`src/rtl/if_id_buffer_pkg.sv`:
```
// if_id_pkg: shared constants, state encoding and two-word decode for the IF/ID boundary
package if_id_pkg;
  localparam logic [15:0] NOP = 16'h0000;
  localparam int OP_W = 5;
  localparam logic [1:0] TWO_PFX = 2'b11;
  typedef enum logic {NORMAL, WAIT_IMM} state_t;
  function automatic logic is_two_word(input logic [OP_W-1:0] op);
    return op[OP_W-1 -: 2] == TWO_PFX;
  endfunction
endpackage

```
`src/rtl/if_id_buffer_pipe_reg.sv`:
```
// pipe_reg: width-parameterised register with sync active-low reset, sync clear and enable
module pipe_reg #(
  parameter int WIDTH = 8
) (
  input  logic             clk,
  input  logic             rst,
  input  logic             en,
  input  logic             clr,
  input  logic [WIDTH-1:0] d,
  output logic [WIDTH-1:0] q
);
  // reset and clear zero the stage; enable loads a new value
  always_ff @(posedge clk)
    if (!rst) q <= '0;
    else if (clr) q <= '0;
    else if (en) q <= d;
endmodule

```
`src/rtl/if_id_buffer.sv`:
```
// if_id_buffer: IF/ID pipeline register that assembles two-word instructions and applies stall/flush
module if_id_buffer
  import if_id_pkg::*;
#(
  parameter int W  = 16,
  parameter int AW = 32
) (
  input  logic          clk,
  input  logic          rst,
  input  logic [W-1:0]  instr_i,
  input  logic [W-1:0]  imm_i,
  input  logic [AW-1:0] pc_i,
  input  logic [AW-1:0] pc_1_i,
  input  logic          stall,
  input  logic          flush,
  output logic [W-1:0]  instr_o,
  output logic [W-1:0]  imm_o,
  output logic [AW-1:0] pc_o,
  output logic [AW-1:0] pc_1_o,
  output logic          valid_o,
  output logic          busy_o
);
  localparam int PW = 2*W + 2*AW + 1;
  state_t state;
  logic [OP_W-1:0] op;
  logic two, nop;
  logic [W-1:0] buf_instr;
  logic [AW-1:0] buf_pc;
  logic [PW-1:0] pkt_d, pkt_q;
  assign op = instr_i[W-1 -: OP_W];
  assign two = is_two_word(op);
  assign nop = op == '0;
  // packet for decode: completed two-word pair, bubble while the first word waits, or a one-word/NOP fetch
  always_comb
    pkt_d = state == WAIT_IMM ? {buf_instr, imm_i, buf_pc, pc_1_i, 1'b1}
          : two ? {W'(NOP), {(PW-W){1'b0}}}
          : nop ? {W'(NOP), {W{1'b0}}, pc_i, pc_1_i, 1'b0}
          : {instr_i, {W{1'b0}}, pc_i, pc_1_i, 1'b1};
  // NORMAL -> WAIT_IMM on a first word; flush always returns to NORMAL, stall holds
  always_ff @(posedge clk)
    if (!rst) state <= NORMAL;
    else if (flush) state <= NORMAL;
    else if (!stall) state <= (state == NORMAL && two) ? WAIT_IMM : NORMAL;
  pipe_reg #(.WIDTH(PW)) u_out (
    .clk(clk), .rst(rst), .en(!stall), .clr(flush), .d(pkt_d), .q(pkt_q)
  );
  pipe_reg #(.WIDTH(W + AW)) u_buf (
    .clk(clk), .rst(rst), .en(!stall && state == NORMAL && two), .clr(flush),
    .d({instr_i, pc_i}), .q({buf_instr, buf_pc})
  );
  assign {instr_o, imm_o, pc_o, pc_1_o, valid_o} = pkt_q;
  assign busy_o = state == WAIT_IMM;
endmodule
```
`config.mk`:
```
export PLATFORM = asap7
export DESIGN_NAME = if_id_buffer
export DESIGN_NICKNAME = d
export VERILOG_FILES = /design/src/rtl/if_id_buffer_pkg.sv /design/src/rtl/if_id_buffer_pipe_reg.sv /design/src/rtl/if_id_buffer.sv
export SDC_FILE = /design/constraint.sdc
export NUM_CORES = 1
export LEC_CHECK = 0
export BUFFER_PORTS_ARGS = -buffer_cell BUFx2_ASAP7_75t_R
export CORE_MARGIN = 1.5
export CORE_UTILIZATION = 40
export CORNER = BC
export CTS_BUF_LIST = BUFx4_ASAP7_75t_R BUFx8_ASAP7_75t_R
export DETAILED_ROUTE_END_ITERATION = 10
export SETUP_SLACK_MARGIN = 40.0
export SLEW_MARGIN = 20
export SYNTH_ARGS = -nofsm -noshare
export SYNTH_HDL_FRONTEND = slang
export SYNTH_SLANG_ARGS = --single-unit
```
`constraint.sdc`:
```
# times in ps, capacitances in fF
create_clock -name clk -period 375 [get_ports clk]
set_clock_uncertainty 20 [all_clocks]
set_input_delay 75 -clock clk [delete_from_list [all_inputs] [get_ports clk]]
set_output_delay 75 -clock clk [all_outputs]
set_load 2 [all_outputs]
```
`asap7_excerpts/config.mk`:
```
# Excerpt of asap7/config.mk
# A value set with ?= is a default, which the design's own settings replace.
export DONT_USE_CELLS          = *x1p*_ASAP7* *xp*_ASAP7*
export DONT_USE_CELLS          += SDF* ICG*
export IO_PLACER_H             ?= M4
export IO_PLACER_V             ?= M5
export PLACE_DENSITY ?= 0.60
export MIN_ROUTING_LAYER       ?= M2
export MIN_CLK_ROUTING_LAYER   ?= M4
export MAX_ROUTING_LAYER       ?= M7
```
`asap7_excerpts/tech.lef`:
```
# Excerpt of asap7/lef/asap7_tech_1x_201209.lef
LAYER M1
  TYPE ROUTING ;
  DIRECTION VERTICAL ;
  PITCH 0.036 ;
  WIDTH 0.018 ;
END M1
LAYER M2
  TYPE ROUTING ;
  DIRECTION HORIZONTAL ;
  WIDTH 0.018 ;
  PITCH 0.045 0.036 ;
END M2
LAYER M3
  TYPE ROUTING ;
  DIRECTION VERTICAL ;
  PITCH 0.036 ;
  WIDTH 0.018 ;
END M3
LAYER M4
  TYPE ROUTING ;
  DIRECTION HORIZONTAL ;
  PITCH 0.048 ;
  WIDTH 0.024 ;
END M4
LAYER M5
  TYPE ROUTING ;
  DIRECTION VERTICAL ;
  PITCH 0.048 ;
  WIDTH 0.024 ;
END M5
LAYER M6
  TYPE ROUTING ;
  DIRECTION HORIZONTAL ;
  PITCH 0.064 ;
  WIDTH 0.032 ;
END M6
LAYER M7
  TYPE ROUTING ;
  DIRECTION VERTICAL ;
  PITCH 0.064 ;
  WIDTH 0.032 ;
  TYPE ROUTING ;
  DIRECTION VERTICAL ;
END M7
# Excerpt of asap7/lef/asap7sc7p5t_28_R_1x_220121a.lef
SITE asap7sc7p5t
  CLASS CORE ;
  SIZE 0.054 BY 0.270 ;
END asap7sc7p5t
```
`asap7_excerpts/setRC.tcl`:
```
# Excerpt of asap7/setRC.tcl
# kohm/um and fF/um, for estimates until the routed wires are extracted.
set_layer_rc -layer M2 -resistance 4.62311E-02 -capacitance 1.84542E-01
set_layer_rc -layer M3 -resistance 3.63251E-02 -capacitance 1.53955E-01
set_layer_rc -layer M4 -resistance 2.03083E-02 -capacitance 1.89434E-01
set_layer_rc -layer M5 -resistance 1.93005E-02 -capacitance 1.71593E-01
set_layer_rc -layer M6 -resistance 1.18619E-02 -capacitance 1.76146E-01
set_layer_rc -layer M7 -resistance 1.25311E-02 -capacitance 1.47030E-01
set_wire_rc -signal -resistance 3.23151E-02 -capacitance 1.73323E-01
set_wire_rc -clock -resistance 5.13971E-02 -capacitance 1.44549E-01
```
`asap7_excerpts/cells.lib`:
```
/* An excerpt, not the whole library; the values are those that the flow read. It holds, for a
   selection of cell families, the type with the most instances after synthesis of run 1. Some cells
   of the worst setup path after layout of run 1 are included. Delay tables are given for some arcs
   of that path, cut to the rows and columns near its slews and loads. The other tables are samples,
   cut to their first index points. All files have the units and conditions of the first. Other
   cells, attributes and tables are omitted. */
/* asap7/lib/NLDM/asap7sc7p5t_INVBUF_RVT_FF_nldm_220122.lib.gz */
library (asap7sc7p5t_INVBUF_RVT_FF_nldm_211120) {
  delay_model : table_lookup;
  capacitive_load_unit (1,ff);
  leakage_power_unit : "1pW";
  time_unit : "1ps";
  voltage_unit : "1V";
  nom_temperature : 0;
  nom_voltage : 0.77;
  operating_conditions (PVT_0P77V_0C) {
    process : 1;
    temperature : 0;
    voltage : 0.77;
  }
  lu_table_template (delay_template_7x7_x1) {
    variable_1 : input_net_transition;
    variable_2 : total_output_net_capacitance;
  }
  cell (BUFx2_ASAP7_75t_R) {
    area : 0.0729;
    pin (Y) {
      direction : output;
      function : "A";
      timing () {
        related_pin : "A";
        timing_sense : positive_unate;
        timing_type : combinational;
        cell_fall (delay_template_7x7_x1) {
          index_1 ("10, 20, 40");
          index_2 ("1.44, 2.88, 5.76");
          values ( \
            "15.033, 17.2451, 21.0313", \
            "18.1586, 20.3794, 24.1683", \
            "22.9131, 25.2633, 29.1814" \
          );
        }
      }
    }
    pin (A) {
      direction : input;
      capacitance : 0.577042;
      rise_capacitance : 0.577042;
      fall_capacitance : 0.576706;
    }
  }
  cell (BUFx3_ASAP7_75t_R) {
    area : 0.08748;
    pin (Y) {
      direction : output;
      function : "A";
      timing () {
        related_pin : "A";
        timing_sense : positive_unate;
        timing_type : combinational;
        cell_rise (delay_template_7x7_x1) {
          index_1 ("10, 20, 40");
          index_2 ("11.52, 23.04, 46.08");
          values ( \
            "22.9715, 33.2555, 53.6453", \
            "25.6585, 35.9459, 56.3511", \
            "29.4169, 39.6587, 60.0748" \
          );
        }
      }
    }
    pin (A) {
      direction : input;
      capacitance : 0.693513;
      rise_capacitance : 0.693366;
      fall_capacitance : 0.693513;
    }
  }
  cell (INVx1_ASAP7_75t_R) {
    area : 0.04374;
    leakage_power () {
      value : 32.6162;
    }
    pin (Y) {
      direction : output;
      function : "!A";
    }
    pin (A) {
      direction : input;
      capacitance : 0.683716;
      rise_capacitance : 0.683678;
      fall_capacitance : 0.683716;
    }
  }
  cell (INVx5_ASAP7_75t_R) {
    area : 0.10206;
    pin (Y) {
      direction : output;
      function : "!A";
      timing () {
        related_pin : "A";
        timing_sense : negative_unate;
        timing_type : combinational;
        cell_fall (delay_template_7x7_x1) {
          index_1 ("40, 80, 160");
          index_2 ("2.88, 5.76, 11.52");
          values ( \
            "8.20061, 11.4463, 16.4159", \
            "10.0308, 14.3484, 21.0467", \
            "11.8806, 17.6703, 26.6137" \
          );
        }
      }
    }
    pin (A) {
      direction : input;
      capacitance : 3.22842;
      rise_capacitance : 3.22842;
      fall_capacitance : 3.22213;
    }
  }
}
/* asap7/lib/NLDM/asap7sc7p5t_SIMPLE_RVT_FF_nldm_211120.lib.gz */
library (asap7sc7p5t_SIMPLE_RVT_FF_nldm_250407) {
  power_lut_template (power_template_7x7) {
    variable_1 : input_transition_time;
    variable_2 : total_output_net_capacitance;
  }
  cell (AND2x2_ASAP7_75t_R) {
    area : 0.08748;
    cell_leakage_power : 91.3895;
    leakage_power () {
      value : 91.3895;
    }
    pin (Y) {
      direction : output;
      function : "(A * B)";
      internal_power () {
        related_pin : "B";
        rise_power (power_template_7x7) {
          index_1 ("5, 10");
          index_2 ("1.44, 2.88, 5.76");
          values ( \
            "0.577474, 0.596758, 0.615319", \
            "0.568742, 0.585598, 0.606037" \
          );
        }
      }
    }
    pin (A) {
      direction : input;
      capacitance : 0.565527;
      rise_capacitance : 0.565527;
      fall_capacitance : 0.554236;
    }
    pin (B) {
      direction : input;
      capacitance : 0.577011;
      rise_capacitance : 0.576139;
      fall_capacitance : 0.577011;
    }
  }
}
/* asap7/lib/NLDM/asap7sc7p5t_SEQ_RVT_FF_nldm_220123.lib */
library (asap7sc7p5t_SEQ_RVT_FF_nldm_220123) {
  lu_table_template (delay_template_7x7) {
    variable_1 : input_net_transition;
    variable_2 : total_output_net_capacitance;
  }
  power_lut_template (passive_power_template_7x1) {
    variable_1 : input_transition_time;
  }
  cell (DFFHQNx1_ASAP7_75t_R) {
    area : 0.2916;
    leakage_power () {
      value : 150.698;
    }
    pin (QN) {
      direction : output;
      function : "IQN";
      timing () {
        related_pin : "CLK";
        timing_sense : non_unate;
        timing_type : rising_edge;
        cell_rise (delay_template_7x7) {
          index_1 ("10, 20");
          index_2 ("0.72, 1.44, 2.88");
          values ( \
            "35.3278, 38.6193, 44.0722", \
            "37.8917, 41.225, 46.6707" \
          );
        }
      }
    }
    pin (CLK) {
      direction : input;
      capacitance : 0.52201;
      rise_capacitance : 0.517449;
      fall_capacitance : 0.52201;
      internal_power () {
        when : "(!D * !QN)";
        fall_power (passive_power_template_7x1) {
          index_1 ("5, 10");
          values ( \
            "0.729938, 0.724046" \
          );
        }
      }
    }
    pin (D) {
      direction : input;
      capacitance : 0.62135;
      rise_capacitance : 0.62135;
      fall_capacitance : 0.619256;
    }
    ff (IQN,IQNN) {
      clocked_on : "CLK";
      next_state : "!D";
    }
  }
}
```
; ---- Use of the excerpt's cells after synthesis of run 1
[synth_cells_by_type]
columns = cell_type, n, total_area_um2
row1 = DFFHQNx1, 146, 42.574
row2 = INVx1, 111, 4.855
row3 = AND2x2, 82, 7.173
row4 = BUFx2, 43, 3.135
row5 = BUFx3, 17, 1.487
row6 = INVx5, 1, 0.102
row7 = other types (21), 308, 35.327
row8 = total, 708, 94.653

; ---- Worst setup path after layout of run 1, arc by arc
; Extracted parasitics: loads include the wires, and delays are computed at the effective capacitance, not at the whole load.
[layout_path_start]
kind = reg-to-output
launch_clock_arrival_ps = 57.8
[layout_path_arcs]
columns = cell_type, arc, edge_in_out, input_wire_delay_ps, in_slew_ps, load_cap_fF, arc_delay_ps, t_out_ps
row1 = DFFHQNx1, CLK to QN, rise to rise, 0.0, 13.4, 1.43, 39.4, 97.2
row2 = BUFx3, A to Y, rise to rise, 0.1, 17.1, 35.99, 44.2, 141.5
row3 = INVx5, A to Y, rise to fall, 3.7, 81.3, 3.93, 11.5, 156.7
row4 = BUFx2, A to Y, fall to fall, 0.4, 17.4, 2.28, 18.5, 175.7
[layout_capture]
arrival_ps = 176.0
required_ps = 280.0
path_slack_ps = 104.0

==> results of run 1 <==
[layout make-up]
type | instances | area, um^2
clock buffer | 18 | 3.003
clock inverter | 14 | 1.706
fill | 1221 | 119.2
inverter | 113 | 5.030
multi-input combinational | 383 | 41.63
sequential | 146 | 42.57
tap | 112 | 3.266
timing repair buffer | 208 | 15.50
[metal layers]
| metal | vias up | wire, um |
|---|---|---|
| M1 | 2743 | - |
| M2 | 3809 | 935 |
| M3 | 434 | 1054 |
| M4 | 130 | 196 |
| M5 | 0 | 132 |
| M6 | 0 | 0 |
| M7 | - | 0 |
[synth_stat cells (all sizes together) (2+ instances only)]
master	count	area share
OR3	2	0.0020
BUF	66	0.057
AND2	82	0.076
AO22	27	0.037
NAND2	5	0.0046
AND3	2	0.0018
AND4	35	0.038
OA21	78	0.084
AOI21	3	0.0037
OAI22	35	0.054
INV	113	0.053
AND5	11	0.014
OA211	50	0.062
DFFHQN	146	0.45
OAI21	36	0.044
AO21	12	0.011
[metrics by stage]
stage          total power [uW]  setup WS, ps  hold slack, ps
4_1_cts                    1252         101.3           11.98
3_3_place_gp              779.2         82.78           17.81
5_1_grt                    1277         94.10           10.79
2_1_floorplan             738.4         173.3           16.78
3_5_place_dp              780.9         82.31           19.01
6_report                   1246         104.0           13.99
[power by group]
part	internal, uW	switching, uW	total, uW
Clock	231	254	485
Combinational	70.1	76.7	147
Sequential	605	8.90	614
Total	906	340	1250
[logic make-up after synthesis]
| logic type | Yosys count | share of synthesized area |
|---|---|---|
| compound gates | 242 | 0.2981 |
| flops | 146 | 0.4498 |
| simple gates | 141 | 0.1417 |
| buf+inv | 179 | 0.1104 |
[how the worst max path moves through the flow]
stage,cells after the start,slack [ps],end,from
after global routing,3,94,busy_o,busy_o$_SDFFE_PP0N_
after detailed placement,5,82,u_out.q[83]$_SDFFE_PP0N_,stall
after CTS,3,101,busy_o,busy_o$_SDFFE_PP0N_
after global placement,5,83,u_out.q[83]$_SDFFE_PP0N_,stall
final,3,104,busy_o,busy_o$_SDFFE_PP0N_
after floorplan,5,173,u_buf.q[10]$_SDFFE_PP0P_,stall
[worst max-delay path: stages, from the launching register on]
cell      delay, ps
DFFHQNx1         39
BUFx3            44
INVx5            12
BUFx2            18
[state kept, by name, indices dropped and copies added, names as in the netlist]
register and flops:
busy_o 1, u_buf.q 48, u_out.q 97
==> impl_metrics.py, run 1 <==
metrics = {
    "clock_network": {
        "cts_tree": "built",
        "holdBufCountCts": 0,
        "path_clk_slew_ps": 13,
        "clock-sinks": 146,
        "clockRootBuffer": "BUFx4",
        "clk-insertion-delay-late_ps": 58,
        "htree_levels": 4,
        "ctsResizeCount": 0,
        "clockBufferDepth": 2,
        "cts_buffers": 17,
        "cts_setup_buffers": 0,
    },
    "logic_synthesis": {
        "syn-mean-instance-area_um2": 0.1337,
        "syn-num-nets": 808,
        "ys_seq_area_frac": 0.4498,
        "syn_inst": 708,
        "ys.flop_type": "DFFHQNx1",
        "synth-warning-count": 1,
        "synthArstFlopShare": 0,
        "synth_cell_type_count": 27,
        "ys_ff_latch": 146,
        "syn-cell-area_um2": 94.65,
    },
    "die": {
        "coreArea_um2": 231.9,
        "row_count": 56,
        "initial_utilization": 0.4082,
        "die-area_um2": 337.9,
        "dieWidth_um": 18.38,
        "boundaryPins": 198,
        "die-height_um": 18.38,
    },
    "route": {
        "drtIter0Drc": 144,
        "route.vias.total": 7116,
        "drc": 0,
        "viasPerCell": 7.159,
        "wl_um": 2320,
        "avgRoutedWirePerCell_um": 2.334,
        "ant_nets": 0,
        "first_pass_iters": 4,
    },
    "global_route": {
        "grt_pass1_vias": 7010,
        "grt_use_m4": 0.03252,
        "grtUsagem3": 0.1565,
        "globalRouteTotalUtil": 0.08195,
        "top_usage_layer": "M2",
        "grt.m2_usage": 0.1812,
        "grt_overflow": 0,
        "grt_pass1_wl_um": 3631,
        "grt_max_degree": 88,
    },
    "worst_setup_path": {
        "required_ps": 280,
        "reg2reg_depth": 4,
        "reg2reg_to": "u_buf.q[17]$_SDFFE_PP0P_",
        "startpoint_type": "flip-flop",
        "end_kind": "output pin",
        "cp.arrival_ps": 176,
        "r2r_slack_ps": 122,
        "worstSetupPathType": "flip-flop to output pin",
        "critPathMaxFanout": 36,
        "r2r_start": "busy_o$_SDFFE_PP0N_",
    },
    "job": {
        "cap_viol_max_count": 0,
    },
    "outcome": {
        "status": "complete, no violations",
    },
    "worst_hold_path": {
        "hp-start": "flush",
        "holdPathStages": 3,
        "hold_end": "u_out.q[95]$_SDFFE_PP0N_",
        "hold_class": "input pin to flip-flop",
    },
    "pwr": {
        "ir_drop_v": 0.003112,
        "p_per_area_nw_per_um2": 11060,
        "p_leak_uw": 0.07127,
    },
    "placed_design": {
        "post-dp-hpwl_um": 1567,
        "place.port_buffers": 197,
        "gp_congestion": 0.5446,
        "dp.cells": 962,
        "place_area_um2": 108.0,
    },
    "final_layout": {
        "final_area_um2": 112.7,
        "final_common_cell": "BUFx2",
        "area.growth.synth_to_final_pct": 19.07,
        "diodes": 0,
        "fin_nets": 969,
        "drive_gt1_frac": 0.5159,
        "fin_util": 0.4860,
        "final_cell_mix": "BUFx2 (197), DFFHQNx1 (146), INVx1 (111)",
        "finalNonFillerCells": 994,
    },
    "timing": {
        "max_freq_mhz": 3690,
        "setup_viol": 0,
        "period_needed_ps": 271.0,
        "worst_pin_slew_ps": 154.8,
        "max_slew_margin": 0.5163,
        "maxSlewViolCount": 0,
        "period_share": 0.7226,
        "hold_viol": 0,
        "rsz0062_at_grt": "false",
        "tns_ps": 0,
    },
}
Note: power is estimated with default switching activity, not from simulation.
==> run 2: changes to the inputs <==
clock period = 250 ps   (was 375 ps; I/O delays follow)
==> impl_metrics.py, run 2 (same netlist as run 1, synthesis figures left out) <==
metrics = {
    "outcome": {
        "status": "complete, no violations",
    },
    "die": {
        "dieWidth_um": 18.38,
        "coreArea_um2": 231.9,
        "boundaryPins": 198,
        "die-height_um": 18.38,
        "row_count": 56,
        "die-area_um2": 337.9,
        "initial_utilization": 0.4082,
    },
    "route": {
        "route.vias.total": 7519,
        "viasPerCell": 6.817,
        "first_pass_iters": 4,
        "wl_um": 2369,
        "ant_nets": 0,
        "avgRoutedWirePerCell_um": 2.148,
        "drtIter0Drc": 126,
        "drc": 0,
    },
    "clock_network": {
        "htree_levels": 4,
        "clockBufferDepth": 2,
        "path_clk_slew_ps": 15,
        "clk-insertion-delay-late_ps": 59,
        "cts_buffers": 17,
        "cts_tree": "built",
        "clockRootBuffer": "BUFx4",
        "clock-sinks": 146,
    },
    "timing": {
        "setup_viol": 0,
        "max_freq_mhz": 4898,
        "whs_ps": 3.746,
        "tns_ps": 0,
        "period_share": 0.8167,
        "hold_viol": 0,
        "rsz0062_at_grt": "false",
        "worst_pin_slew_ps": 103.7,
        "maxSlewViolCount": 0,
        "max_slew_margin": 0.6759,
        "period_needed_ps": 204.2,
    },
    "pwr": {
        "p_per_area_nw_per_um2": 15740,
        "ir_drop_v": 0.004541,
        "p_leak_uw": 0.07772,
    },
    "worst_setup_path": {
        "path_buf_inv": 2,
        "cp.arrival_ps": 233,
        "required_ps": 279,
        "critPathMaxFanout": 26,
        "cpMaxStageDelayCell": "DFFHQNx2",
        "startpoint_type": "flip-flop",
        "critical_path.max_stage_delay_ps": 49,
        "end_kind": "flip-flop",
        "worstPathCellList": "BUFx3 -> NAND3x2 -> OA211x2 -> BUFx6f -> OA21x2",
        "critPathTopFamily": "compound AO/OA/AOI/OAI gates",
        "worstSetupPathType": "flip-flop to flip-flop",
    },
    "placed_design": {
        "dp.cells": 972,
        "place.port_buffers": 197,
        "gp_congestion": 0.5403,
        "post-dp-hpwl_um": 1644,
        "place_area_um2": 109.5,
    },
    "global_route": {
        "grt_max_degree": 56,
        "grt_pass1_vias": 7298,
        "globalRouteTotalUtil": 0.08320,
        "grt_overflow": 0,
        "grt_pass1_wl_um": 3715,
    },
    "final_layout": {
        "fillers": 1190,
        "final_area_um2": 121.0,
        "fin_util": 0.5220,
        "diodes": 0,
        "final_cell_mix": "BUFx2 (295), DFFHQNx1 (145), INVx1 (111)",
        "multi_input_area_um2": 41.63,
        "drive_gt1_frac": 0.5701,
        "regMostFlops": "u_out.q",
        "fin_nets": 1078,
        "largest_reg_flops": 97,
        "final_common_cell": "BUFx2",
        "area.growth.synth_to_final_pct": 27.88,
        "finalNonFillerCells": 1103,
        "ff_latch_area_um2": 42.59,
    },
    "worst_hold_path": {
        "hold_class": "input pin to flip-flop",
    },
    "job": {
        "cap_viol_max_count": 0,
    },
}
## run 2: changes by cell type in the layout (fill, tap and decap cells not counted), sizes merged
cell | before | now
BUF | 226 | 336
CKINVDC | 2 | 0
INV | 125 | 126
## run 2: through the flow
stage	setup slack (ps)	total power, uW
final	45.83	1906
after floorplan	73.29	1108
after global routing	40.09	1951
after detailed placement	37.54	1177
after global placement	39.39	1174
after CTS	44.46	1913
## run 2: path summary, 6_finish.rpt
kind | from | end | slack [ps] | cells after the start
min reg2reg | u_buf.q[46]$_SDFFE_PP0P_ | u_buf.q[46]$_SDFFE_PP0P_ | 18 | 1
max | busy_o$_SDFFE_PP0N_ | u_out.q[26]$_SDFFE_PP0N_ | 46 | 5
max reg2reg | busy_o$_SDFFE_PP0N_ | u_out.q[26]$_SDFFE_PP0N_ | 46 | 5
min | instr_i[5] | u_buf.q[37]$_SDFFE_PP0P_ | 4 | 3
## run 2: timing repair
item | 4_1_cts | 5_1_grt
endpoints found under the setup margin | 1 | 0
resized for setup | 1 | 0
endpoints found under the hold margin | 135 | 0
hold buffers | 98 | 0
setup buffers | 1 | 0
## run 2: worst min-delay path, delay by kind of cell
kind,cells,cell delay (ps)
compound gates,1,21
buf+inv,2,23
## run 2: area by class of cell
cell class	instances	share of cell area
Clock buffer	19	0.02686
Clock inverter	13	0.008552
Timing Repair Buffer	317	0.2003
Sequential cell	146	0.3518
Tap cell	112	0.02698
Inverter	113	0.04156
Multi-Input combinational cell	383	0.3439
## run 2: report_power, final
part           switching (uW)  total [uW]  leakage, uW  internal, uW
Sequential               13.5         922       0.0240           909
Clock                     361         723      0.00355           363
Combinational             125         260       0.0501           135
## run 2: layer usage
| metal | GRT usage | vias to the layer above | wire [um] |
|---|---|---|---|
| M7 | 0 | - | 0 |
| M6 | 0 | 0 | 0 |
| M5 | 0.03337 | 0 | 132 |
| M4 | 0.02750 | 125 | 201 |
| M3 | 0.1604 | 466 | 1111 |
| M2 | 0.1861 | 3967 | 924 |
| M1 | - | 2961 | - |
==> run 3: changes to the inputs <==
PLACE_DENSITY = 0.67   (was unset)
clock period = 180 ps   (was 250 ps; I/O delays follow)
==> impl_metrics.py, run 3 (same netlist as run 1, synthesis figures left out) <==
metrics = {
    "final_layout": {
        "largest_reg_flops": 97,
        "area.growth.synth_to_final_pct": 49.97,
        "fin_nets": 1294,
        "finalNonFillerCells": 1317,
        "regMostFlops": "u_out.q",
        "final_cell_mix": "BUFx2 (320), BUFx3 (172), DFFHQNx1 (146)",
        "final_common_cell": "BUFx2",
        "final_area_um2": 142.0,
        "drive_gt1_frac": 0.6465,
        "diodes": 0,
    },
    "worst_setup_path": {
        "critical_path.max_stage_delay_ps": 39,
        "worstPathCellList": "BUFx6f -> INVx5 -> BUFx3 -> OR3x2 -> BUFx3 -> OA211x2",
        "end_kind": "flip-flop",
        "reg2reg_to": "u_buf.q[26]$_SDFFE_PP0P_",
        "r2r_start": "busy_o$_SDFFE_PP0N_",
        "startpoint_type": "flip-flop",
        "r2r_slack_ps": -7,
        "worstSetupPathType": "flip-flop to flip-flop",
        "cpMaxStageDelayCell": "DFFHQNx1",
        "crit_top_cell": "BUFx3",
        "critPathTopFamily": "buffers and inverters",
        "path_buf_inv": 4,
        "required_ps": 214,
        "cp.arrival_ps": 222,
        "reg2reg_depth": 6,
        "critPathMaxFanout": 8,
    },
    "placed_design": {
        "dp.cells": 1001,
        "place_area_um2": 112.7,
        "gp_congestion": 0.5396,
        "post-dp-hpwl_um": 1647,
        "place.port_buffers": 197,
    },
    "timing": {
        "rsz0062_at_grt": "true",
        "period_share": 1.041,
        "tns_ps": -294.9,
        "maxSlewViolCount": 0,
        "setup_viol": 74,
        "period_needed_ps": 187.3,
        "max_freq_mhz": 5339,
        "whs_ps": 2.472,
        "max_slew_margin": 0.8548,
        "worst_pin_slew_ps": 46.46,
        "worst_slack_ps": -7.309,
        "hold_viol": 0,
    },
    "route": {
        "drtIter0Drc": 220,
        "wl_um": 2577,
        "drc": 0,
        "first_pass_iters": 4,
        "avgRoutedWirePerCell_um": 1.957,
        "viasPerCell": 6.402,
        "route.vias.total": 8431,
        "ant_nets": 0,
    },
    "die": {
        "boundaryPins": 198,
        "die-height_um": 18.38,
        "die-area_um2": 337.9,
        "row_count": 56,
        "dieWidth_um": 18.38,
        "initial_utilization": 0.4082,
        "coreArea_um2": 231.9,
    },
    "global_route": {
        "grt_pass1_vias": 7982,
        "grt.m2_usage": 0.1883,
        "top_usage_layer": "M2",
        "grt_overflow": 0,
        "grt_use_m4": 0.03012,
        "globalRouteTotalUtil": 0.08881,
        "grtUsagem3": 0.1806,
        "grt_max_degree": 37,
        "grt_pass1_wl_um": 3965,
    },
    "pwr": {
        "p_total_uw": 2805,
        "ir_drop_v": 0.007507,
        "p_leak_uw": 0.1015,
        "p_per_area_nw_per_um2": 19760,
    },
    "outcome": {
        "status": "finished with violations",
        "violations": "setup timing",
    },
    "clock_network": {
        "cts_buffers": 17,
        "cts_tree": "built",
        "clk-insertion-delay-late_ps": 59,
        "clock-sinks": 146,
        "path_clk_slew_ps": 13,
        "clockRootBuffer": "BUFx4",
        "htree_levels": 4,
        "clockBufferDepth": 2,
    },
    "worst_hold_path": {
        "hold_class": "input pin to flip-flop",
        "hp-start": "pc_i[25]",
        "hold_end": "u_buf.q[25]$_SDFFE_PP0P_",
        "holdPathStages": 4,
    },
    "job": {
        "cap_viol_max_count": 0,
    },
}
## run 3: cell count changes in the layout (fill, tap and decap cells not counted), moves of 2 or more
cell     change
INVx5        -2
BUFx6f      +21
BUFx2       +25
INVx2        -3
BUFx3      +164
BUFx8        +3
BUFx12f      +5
## run 3: metal layers
metal | vias up | routed length, um
M1 | 3391 | -
M2 | 4352 | 931
M3 | 539 | 1281
M4 | 149 | 219
M5 | 0 | 144
M6 | 0 | 0
M7 | - | 0
## run 3: layout make-up
type / count / area, um^2
Tap cell: 112 / 3.266
Multi-Input combinational cell: 383 / 41.77
Timing Repair Buffer: 533 / 44.89
Clock buffer: 22 / 3.776
Sequential cell: 146 / 42.57
Clock inverter: 8 / 0.6415
Fill cell: 1117 / 89.93
Inverter: 113 / 5.030
## run 3: metrics by stage
stage	setup WS (ps)	util
final	-7.309	0.6122
after global routing	-12.24	0.6122
after CTS	-7.022	0.5960
after detailed placement	-1.660	0.4860
after global placement	-0.7902	0.4860
after floorplan	6.476	-
## run 3: repair_timing
item                                    CTS  global route
endpoints found under the setup margin  243           243
pin swaps                                 0             0
endpoints found under the hold margin   144            15
setup buffers                            44            13
hold buffers                            207            14
resized for setup                       115            26
cloned                                    1             7
## run 3: worst max path at each step
stage	startpoint	slack [ps]	depth (start not counted)	to
4_1_cts	busy_o$_SDFFE_PP0N_	-7	3	busy_o
5_1_grt	busy_o$_SDFFE_PP0N_	-12	3	busy_o
2_1_floorplan	busy_o$_SDFFE_PP0N_	6	5	u_out.q[10]$_SDFFE_PP0N_
3_3_place_gp	instr_i[15]	-0.8	5	u_out.q[82]$_SDFFE_PP0N_
6_report	busy_o$_SDFFE_PP0N_	-7	6	u_buf.q[26]$_SDFFE_PP0P_
3_5_place_dp	instr_i[15]	-2	5	u_out.q[81]$_SDFFE_PP0N_
## run 3: worst min-delay path, cell delays in order
cell and delay (ps):
BUFx2 10, BUFx2 12, BUFx2 13, OA211x2 21
## run 3: power by group
group | total, uW | switching (uW) | internal (uW)
combinational | 484 | 203 | 280
clock | 1040 | 478 | 564
sequential | 1280 | 16.7 | 1260
total | 2810 | 698 | 2110
